**src/rtl/decoder_rr_arbiter.sv**
```systemverilog
// Round-robin arbiter granting one of 8 requesters a shared one-hot resource.
// Optional grant hold timeout enabled by defining ARB_TIMEOUT_EN.
module decoder_rr_arbiter #(
  parameter int unsigned HOLD_MAX = 15,
  parameter int unsigned CNT_W    = 8
) (
  input  logic       clk,
  input  logic       rst,
  input  logic [7:0] req,
  input  logic       done,
  output logic       grant_valid,
  output logic [2:0] grant_idx,
  output logic [7:0] grant_onehot,
  output logic       timeout
);

  localparam int unsigned N_REQ = 8;

  typedef enum logic [1:0] {
    IDLE  = 2'd0,
    GRANT = 2'd1,
    GAP   = 2'd2
  } state_e;

  if (HOLD_MAX < 1 || HOLD_MAX > 255 || HOLD_MAX >= (64'd1 << CNT_W)) begin : g_bad_cfg
    $error("decoder_rr_arbiter: HOLD_MAX must be 1..255 and fit in CNT_W bits");
  end

  state_e     state_q;
  logic [2:0] ptr_q;
  logic       grant_valid_q;
  logic [2:0] grant_idx_q;
  logic [7:0] grant_onehot_q;

  logic [2:0] winner_c;
  logic       found_c;
  logic [2:0] probe_c;
  logic       release_c;
  logic       leave_grant_c;

  // First requester at or after the priority pointer, wrapping mod 8.
  always_comb begin
    found_c  = 1'b0;
    winner_c = 3'd0;
    probe_c  = 3'd0;
    for (int k = 0; k < N_REQ; k++) begin
      probe_c = ptr_q + 3'(k);
      if (!found_c && req[probe_c]) begin
        found_c  = 1'b1;
        winner_c = probe_c;
      end
    end
  end

  assign release_c = done || !req[grant_idx_q];

`ifdef ARB_TIMEOUT_EN
  logic [CNT_W-1:0] hold_cnt_q;
  logic             timeout_q;
  logic             expire_c;

  assign expire_c      = (hold_cnt_q == CNT_W'(HOLD_MAX - 1));
  assign leave_grant_c = release_c || expire_c;
  assign timeout       = timeout_q;
`else
  assign leave_grant_c = release_c;
  assign timeout       = 1'b0;
`endif

  // Arbitration FSM with registered grant outputs.
  always_ff @(posedge clk or posedge rst) begin
    if (rst) begin
      state_q        <= IDLE;
      ptr_q          <= 3'd0;
      grant_valid_q  <= 1'b0;
      grant_idx_q    <= 3'd0;
      grant_onehot_q <= 8'h00;
`ifdef ARB_TIMEOUT_EN
      hold_cnt_q     <= '0;
      timeout_q      <= 1'b0;
`endif
    end else begin
`ifdef ARB_TIMEOUT_EN
      timeout_q <= 1'b0;
`endif
      case (state_q)
        IDLE: begin
          if (found_c) begin
            state_q        <= GRANT;
            grant_valid_q  <= 1'b1;
            grant_idx_q    <= winner_c;
            grant_onehot_q <= 8'b0000_0001 << winner_c;
`ifdef ARB_TIMEOUT_EN
            hold_cnt_q     <= '0;
`endif
          end
        end
        GRANT: begin
          if (leave_grant_c) begin
            state_q        <= GAP;
            ptr_q          <= grant_idx_q + 3'd1;
            grant_valid_q  <= 1'b0;
            grant_idx_q    <= 3'd0;
            grant_onehot_q <= 8'h00;
`ifdef ARB_TIMEOUT_EN
            // A real release on the expiry edge wins over the timeout.
            timeout_q      <= !release_c;
`endif
          end
`ifdef ARB_TIMEOUT_EN
          else begin
            hold_cnt_q <= hold_cnt_q + CNT_W'(1);
          end
`endif
        end
        GAP: begin
          state_q <= IDLE;
        end
        default: begin
          state_q        <= IDLE;
          grant_valid_q  <= 1'b0;
          grant_idx_q    <= 3'd0;
          grant_onehot_q <= 8'h00;
        end
      endcase
    end
  end

  assign grant_valid  = grant_valid_q;
  assign grant_idx    = grant_idx_q;
  assign grant_onehot = grant_onehot_q;

endmodule

```
**config.mk**
```make
export PLATFORM = asap7
export DESIGN_NAME = decoder_rr_arbiter
export DESIGN_NICKNAME = d
export VERILOG_FILES = /design/src/rtl/decoder_rr_arbiter.sv
export SDC_FILE = /design/constraint.sdc
export NUM_CORES = 1
export LEC_CHECK = 0
export BUFFER_PORTS_ARGS = -buffer_cell BUFx2_ASAP7_75t_R
export CORE_UTILIZATION = 63
export CORNER = TC
export DETAILED_ROUTE_END_ITERATION = 12
export GPL_TIMING_DRIVEN = 0
export PLACE_DENSITY_LB_ADDON = 0.2
export SLEW_MARGIN = 20
export SYNTH_ARGS = -nofsm -noshare
export SYNTH_HDL_FRONTEND = slang
export SYNTH_SLANG_ARGS = --single-unit
```
**constraint.sdc**
```tcl
# times in ps, capacitances in fF
create_clock -name clk -period 900 [get_ports clk]
set_input_delay 45 -clock clk [delete_from_list [all_inputs] [get_ports clk]]
set_output_delay 45 -clock clk [all_outputs]
set_load 10 [all_outputs]
```
; ---- After elaboration in Yosys (flattened, before gate mapping)
; Index checks and enable logic that the tools add are counted.
[totals]
reg_bits = 17
output_inout_bits = 13
word_cells = 94
input_bits = 11
[classes]
bitwise = 1
addsub = 8
muxes = 46
shift = 1
n_eq_ne = 4
order_cmp = 9
reduce_logical = 20
[op_table]
columns = operator, n
row1 = $lt A3 B4 Y1 const B, 9
row2 = $mux W3, 10
row3 = $bmux W1 S3, 9
row4 = $pmux W8 S3, 1
row5 = $mux W1, 19
row6 = $mux W8, 2
row7 = $add A3 B3 Y3 const B, 4
row8 = $pmux W3 S3, 1
row9 = $logic_not A1 Y1, 8
row10 = $shl A1 B3 Y8 const A, 1
row11 = $logic_and A1 B1 Y1, 7
row12 = $add A3 B1 Y3 const B, 2
row13 = $add A3 B2 Y3 const B, 2
row14 = $mux W2, 2
row15 = $ne A2 B2 Y1 const B, 2
row16 = $pmux W2 S2, 1
row17 = $reduce_and A2 Y1, 2
row18 = $pmux W1 S3, 1
row19 = $reduce_and A3 Y1, 1
row20 = $eq A2 B1 Y1 const B, 1
row21 = $eq A2 B2 Y1 const B, 1
row22 = $logic_not A2 Y1, 1
row23 = $logic_or A1 B1 Y1, 1
row24 = $not A1 Y1, 1

; ---- Longest topological paths before layout
; Gate-level depths: netlist of the first run.
[depth]
ltp_word = 27
ltp_mapped = 10
ltp_nobuf = 8

; ---- Least setup slack after synthesis of the first run
; Ideal clock, no wire load.
[synth_timing]
path_type = flip-flop to flip-flop
from = register ptr_q[1]
to = register grant_onehot_q[0], in the netlist grant_onehot[0]
stages_incl_launch_ff = 11
arrival_time_ps = 369.2
path_buffers = 2
required_time_ps = 877.2
period_less_slack_ps = 391.9
slack_ps = 508.1
setup_time_ps = 22.8
path_cell_list = DFFASRHQNx1 > BUFx12f > AND2x2 > AO21x2 > AOI211x1 > AND4x2 > AND3x2 > AOI21x1 > NOR2x1 > BUFx3 > AO32x2
[synth_via]
elab_chain_len = 27
word_cells_on_any_way = 58
classes_between = add/sub: 7 / eq/ne: 1 / shift: 1 / mux: 34 / reduce/logical: 15
[synth_rtl]
columns = item, line_no
row1 = start: declaration, 30  ; logic [2:0] ptr_q;
row2 = start signal: assignment, 101  ; ptr_q <= grant_idx_q + 3'd1;
row3 = branches (longest 27 deep; another with $add A3 B1 Y3), n/a
row4 = end signal: assignment, 92  ; grant_onehot_q <= 8'b0000_0001 << winner_c;
row5 = end: declaration, 33  ; logic [7:0] grant_onehot_q;
; Parallel ways; which one is timed is not known. The select of a mux whose other input is x is not followed.
; A chain may end at the register's enable or synchronous reset.

; ---- Final worst setup path of the first run
; Same ends and word-level chain as after synthesis.

==> results of run 1 <==
==> worst min-delay path by stage <==
stage                     from               to  slack [ps]  cells past startpoint
2_1_floorplan              rst     grant_idx[0]          58                      1
3_3_place_gp   grant_onehot[4]  grant_onehot[4]          68                      2
3_5_place_dp   grant_onehot[4]  grant_onehot[4]          68                      2
4_1_cts                    rst     grant_idx[2]          29                      2
5_1_grt                    rst     grant_idx[1]          30                      2
6_report                   rst     grant_idx[0]          29                      2
==> layout by cell type, fill, tap and decap left out, drive strengths merged <==
master	Yosys	layout
AND2	16	16
AND3	5	5
AND4	8	8
AND5	1	1
AO21	9	9
AO22	2	2
AO221	4	4
AO222	1	1
AO32	9	9
AOI21	4	4
AOI211	3	3
AOI221	2	2
BUF	9	35
DFFASRHQN	17	17
INV	26	26
NAND2	20	20
NOR2	9	9
NOR3	1	1
OA21	8	8
OA211	17	17
OAI21	8	8
OR2	3	3
OR3	13	13
OR4	3	3
TIEHI	1	17
TIELO	1	1
XNOR2	6	6
XOR2	1	1
==> registers in the layout (all words and copies together) (netlist names) <==
register and count:
state_q 2, grant_valid 1, grant_onehot 8, ptr_q 3, grant_idx 3
==> metal layers <==
layer	up-vias	GRT usage, %
M5	0	2.16
M1	814	-
M6	0	0
M7	-	0
M4	14	2.18
M2	1089	19.4
M3	126	20.0
==> through the flow <==
stage | hold slack, ps | area [um2]
after floorplan | 58.2 | 26.0
after global placement | 68.3 | 29.0
after detailed placement | 68.3 | 29.0
after CTS | 29.4 | 29.2
after global routing | 30.2 | 29.2
final | 28.8 | 29.2
==> layout make-up <==
type                       instances  area [um2]  area share (%)
inverter                          26        1.17            3.99
tap                               46        1.34            4.59
tie                               18       0.787            2.69
multi-input combinational        153        16.7            57.2
clock buffer                       4       0.292           0.997
buffer                             9       0.875            2.99
timing repair buffer              22        1.60            5.48
sequential                        17        6.44            22.0
==> kinds of logic after synthesis <==
logic type | after synthesis | share of synthesized area [%]
xor+xnor | 7 | 4.49
simple gates | 79 | 29.6
flops | 17 | 25.5
buf+inv | 35 | 8.06
compound gates | 67 | 32.1
other cells | 2 | 0.346
==> cell usage after synthesis <==
master       number  share of area, %
OA211x2          17               7.8
AOI211x1          3               2.1
DFFASRHQNx1      17                25
AO21x1            8               2.8
NOR2x1            8               2.8
AO221x1           4               2.3
INVx2             2              0.46
XOR2x2            1              0.63
AND2x4            1              0.58
NAND2x1          18               6.2
BUFx3             2              0.69
BUFx12f           1               1.0
AND5x1            1              0.46
AOI21x1           4               1.8
OR3x1            13               4.5
TIELOx1           1              0.17
AO32x1            3               1.4
NOR3x1            1              0.63
NOR2x2            1              0.58
TIEHIx1           1              0.17
INVx1            24               4.1
OR4x1             2              0.81
AO32x2            6               3.1
OR4x2             1              0.46
NAND2x2           2               1.2
AND4x1            5               2.0
AO222x2           1              0.69
AO22x2            2               1.2
OAI21x1           8               3.7
AOI221x1          2               1.6
AO21x2            1              0.40
XNOR2x2           5               3.2
AND3x2            1              0.40
OA21x2            8               3.2
BUFx2             6               1.7
AND2x2           15               5.2
AND3x1            4               1.4
XNOR2x1           1              0.69
AND4x2            3               1.4
OR2x2             3               1.0
==> power groups by stage <==
stage | logic (W) | clock network (W) | registers [W]
2_1_floorplan | 0.000218 | 0 | 0.0000397
3_3_place_gp | 0.000243 | 0 | 0.0000404
3_5_place_dp | 0.000245 | 0 | 0.0000405
4_1_cts | 0.000246 | 0.0000115 | 0.0000399
5_1_grt | 0.000257 | 0.0000122 | 0.0000404
6_report | 0.000246 | 0.0000115 | 0.0000398
==> worst max-delay path: cells and delay by family (launching register included) <==
kind | cells | cell delay (ps)
and+or+nand+nor | 4 | 138
AOI/OAI and AO/OA | 4 | 119
DFF | 1 | 84
buffers and inverters | 2 | 61
==> impl_metrics.py, run 1 <==
metrics = {
    "outcome": {
        "status": "finished clean",
    },
    "critical_path": {
        "r2r-start": "ptr_q[1]",
        "cp-end-kind": "flip-flop",
        "r2r_cells": 10,
        "start_kind": "flip-flop",
        "crit_chain": "BUFx12f > AND2x2 > AO21x2 > AOI211x1 > AND4x2 > AND3x2 > AOI21x1 > NOR2x1 > BUFx3 > AO32x2",
        "crit_arrival_ps": 452,
        "cp-endpoint": "grant_onehot[0]",
        "cp_slowest_cell": "DFFASRHQNx1",
        "ff2ff_setup_slack_ps": 477,
        "critical_path_peak_fanout": 10,
        "crit_start": "ptr_q[1]",
        "r2r_end": "grant_onehot[0]",
        "required_ps": 929,
        "critPathMaxStageDelay_ps": 84,
        "setup.worst_path.class": "flip-flop to flip-flop",
    },
    "clock_network": {
        "h-tree-depth": 1,
        "clk_pin_slew_worst_paths_ps": 30,
        "post-cts-setup-buffers": 0,
        "clockBufferDepth": 2,
        "cts-root-buf": "BUFx2",
        "cts_hold_buf": 0,
        "cts_resized": 0,
        "worst_skew_pair.late_latency_ps": 45,
        "numCtsBuffers": 3,
        "cts_tree": "done",
        "numClockSinks": 17,
    },
    "layout": {
        "syn2layout_area_growth_pct": 15.6,
        "drive_gt1_share_pct": 42.2,
        "layout.cells.non_filler": 295,
        "post-route-util_pct": 75.2,
        "diodes": 0,
        "fillCellCount": 227,
        "final_nets": 261,
    },
    "sta": {
        "max_slew_margin_pct": 55.3,
        "rsz0062_at_grt": "false",
        "layout_min_cycle_time_ps": 423,
        "skew_ps": 3.88,
        "setup_slack_ps": 477,
        "finalHoldViolCount": 0,
        "setup_viol": 0,
        "worstMarginPinSlew_ps": 143,
        "max_freq_mhz": 2360,
        "tns_ps": 0,
        "drv_slew": 0,
        "min_period_over_period_pct": 47.0,
    },
    "power": {
        "p_sw_share_pct": 51.2,
        "pwr-share-seq_pct": 13.4,
        "clock_power_share_pct": 3.9,
        "ir_worst_vdd_uv": 3330,
        "switchingPower_w": 0.000152,
        "p_int_w": 0.000145,
        "combPwrFrac_pct": 82.8,
        "p_leak_nw": 20.3,
        "p_per_area_nw_per_um2": 10200,
        "power.total_w": 0.000298,
    },
    "global_route": {
        "grt-ovfl-total": 0,
        "grt_pass1_vias": 1841,
        "grt_usage_pct": 9.07,
        "grt_start_max_net_pins": 18,
        "grt_pass1_wl_um": 801,
    },
    "route": {
        "route.detailed.drc": 0,
        "dr_wl_m4_um": 52,
        "wl_per_cell_um": 1.65,
        "routed_wirelength_um": 486,
        "drtPass1Iterations": 3,
        "vias": 2043,
        "via_per_inst": 6.93,
        "wl_m2_um": 170,
        "topRoutingLayerUsed": "M5",
        "ant_nets": 0,
        "dr_wl_m3_um": 249,
        "drtIter0Drc": 32,
    },
    "job": {
        "cap_viol_max_count": 0,
    },
    "place": {
        "placed_cells": 291,
        "hpwl_um": 406,
        "io_buffers": 22,
        "routabilityCongestion": 0.535,
        "place_ws_ps": 484,
    },
    "floorplanning": {
        "ios": 24,
        "die_w_um": 8.34,
        "die_area_um2": 69.5,
        "row_count": 23,
        "core_area_um2": 38.9,
        "initial_core_util_pct": 65.1,
        "die_h_um": 8.34,
    },
    "logic_synthesis": {
        "avgSynthCellArea_um2": 0.122,
        "seq_area_frac_synth_pct": 25.5,
        "synth-seq-cells": 17,
        "yosysUniqueCellTypes": 40,
        "syn_inst": 207,
        "yosysWarnings": 1,
        "syn_area_um2": 25.3,
    },
    "min_path": {
        "min_path_type": "input port to async pin",
    },
}
No activity file was read; power rests on OpenSTA's default activity.
==> inputs of run 2 (changes only) <==
- CORE_UTILIZATION: 63 -> 59
- clock period: 900 -> 425 ps (I/O delays scaled with it)
==> run 2 against run 1 <==
Against the previous run: final area rose by 0.60%; register-to-register slack lost 460 ps; hold slack lost 23 ps; cell count rose by 0.68%; fmax is 2.8% higher; sequential power is 110% higher; clock skew down 0.34 ps; via count is 2.2% higher; non-clock buffer count increased by 2; clock power increased by 110%; largest power group unchanged.
==> impl_metrics.py, run 2 (synthesis gave the netlist of run 1 again) <==
metrics = {
    "floorplanning": {
        "core_area_um2": 40.2,
        "ios": 24,
        "row_count": 23,
        "die_w_um": 8.55,
        "die_h_um": 8.55,
        "die_area_um2": 73.1,
        "initial_core_util_pct": 62.9,
    },
    "layout": {
        "syn2layout_area_growth_pct": 16.2,
        "fin_area_um2": 29.4,
        "final_nets": 263,
        "layout_commonest_cell": "BUFx2",
        "most-common-layout-cells": "BUFx2 (32), INVx1 (24), NAND2x1 (18)",
        "fillCellCount": 222,
        "post-route-util_pct": 73.1,
        "diodes": 0,
        "ff_latch_area_um2": 6.44,
        "drive_gt1_share_pct": 42.6,
        "largest_reg_flops": 8,
        "multi_input_area_um2": 16.7,
    },
    "critical_path": {
        "crit_arrival_ps": 453,
        "setup.worst_path.class": "flip-flop to flip-flop",
        "start_kind": "flip-flop",
        "required_ps": 466,
        "critical_path_peak_fanout": 10,
        "cp-end-kind": "flip-flop",
    },
    "sta": {
        "drv_slew": 0,
        "tns_ps": 0,
        "max_slew_margin_pct": 54.4,
        "rsz0062_at_grt": "false",
        "layout_min_cycle_time_ps": 412,
        "worstMarginPinSlew_ps": 146,
        "max_freq_mhz": 2430,
        "setup_viol": 0,
        "skew_ps": 3.54,
        "finalHoldViolCount": 0,
        "finalHoldWorstSlack_ps": 5.59,
        "min_period_over_period_pct": 96.8,
    },
    "power": {
        "power.total_w": 0.000638,
        "pwr-share-seq_pct": 13.3,
        "clock_power_share_pct": 3.8,
        "p_per_area_nw_per_um2": 21700,
        "combPwrFrac_pct": 82.9,
        "p_int_w": 0.000311,
        "p_leak_nw": 20.6,
        "ir_worst_vdd_uv": 6870,
        "p_sw_share_pct": 51.3,
        "switchingPower_w": 0.000327,
    },
    "global_route": {
        "grt_start_max_net_pins": 18,
        "grt_pass1_wl_um": 832,
        "grt_usage_pct": 9.17,
        "grt_pass1_vias": 1899,
        "grt-ovfl-total": 0,
    },
    "outcome": {
        "status": "finished clean",
    },
    "route": {
        "routed_wirelength_um": 502,
        "ant_nets": 0,
        "wl_per_cell_um": 1.69,
        "drtIter0Drc": 45,
        "dr_wl_m3_um": 251,
        "dr_wl_m4_um": 59,
        "vias": 2087,
        "drtPass1Iterations": 4,
        "topRoutingLayerUsed": "M5",
        "wl_m2_um": 176,
        "via_per_inst": 7.03,
        "route.detailed.drc": 0,
    },
    "place": {
        "routabilityCongestion": 0.544,
        "io_buffers": 22,
        "hpwl_um": 410,
        "placed_cell_area_um2": 29.0,
    },
    "clock_network": {
        "numCtsBuffers": 3,
        "cts-root-buf": "BUFx2",
        "h-tree-depth": 1,
        "numClockSinks": 17,
        "clockBufferDepth": 2,
        "worst_skew_pair.late_latency_ps": 44,
        "clk_pin_slew_worst_paths_ps": 29,
        "cts_tree": "done",
        "cts_resized": 0,
    },
    "job": {
        "cap_viol_max_count": 0,
    },
    "min_path": {
        "min_path_type": "input port to async pin",
    },
}
[run 2: cell types whose count changed in the layout (fill, tap and decap cells not counted)]
cell   delta
BUFx3     +2
[run 2: timing repair]
action / 4_1_cts / 5_1_grt
setup buffers: 0 / 2
hold buffers: 0 / 0
setup endpoints to repair: 0 / 8
[run 2: critical path, stage by stage (launching register included)]
cell and delay, ps:
DFFASRHQNx1 90, BUFx3 41, OA211x2 44, OR3x1 38, AND4x2 32, AO32x1 37, AO221x1 32, OR4x2 54
AO32x2 37
[run 2: cell type report]
class,instances,area share (%)
multi-input cells,153,56.9
flip-flops and latches,17,21.9
repair buffers,24,6.05
well taps,46,4.56
inverters,26,3.96
plain buffers,9,2.97
tie cells,18,2.68
clock buffers,4,0.991
[run 2: final timing paths]
check,to,slack [ps],start,depth (start not counted)
worst max-delay path,grant_onehot[2],13,ptr_q[0],8
worst min-delay path,grant_idx[2],6,rst,2
worst max register to register,grant_onehot[2],13,ptr_q[0],8
worst min register to register,grant_onehot[3],67,grant_onehot[3],2
max in group asynchronous,grant_onehot[2],390,rst,2
min in group clk,state_q[0],34,done,5
[run 2: power by group through the flow]
stage	logic, W	clock network [W]	registers, W
final	0.000529	0.0000241	0.0000846
after global routing	0.000551	0.0000255	0.0000858
after CTS	0.000522	0.0000246	0.0000847
after detailed placement	0.000521	0	0.0000860
after global placement	0.000518	0	0.0000858
after floorplan	0.000462	0	0.0000841
[run 2: layer usage]
layer,GRT usage [%],vias up
M3,19.4,144
M7,0,-
M5,1.36,0
M6,0,0
M4,2.54,17
M2,21.2,1109
M1,-,817
[run 2: metrics by stage]
| step | setup WS (ps) | cells |
|---|---|---|
| detailed placement | 10.8 | 291 |
| floorplan | 33.1 | 223 |
| CTS | 6.56 | 295 |
| finish | 13.4 | 297 |
| global placement | 9.09 | 291 |
| global route | 2.75 | 297 |
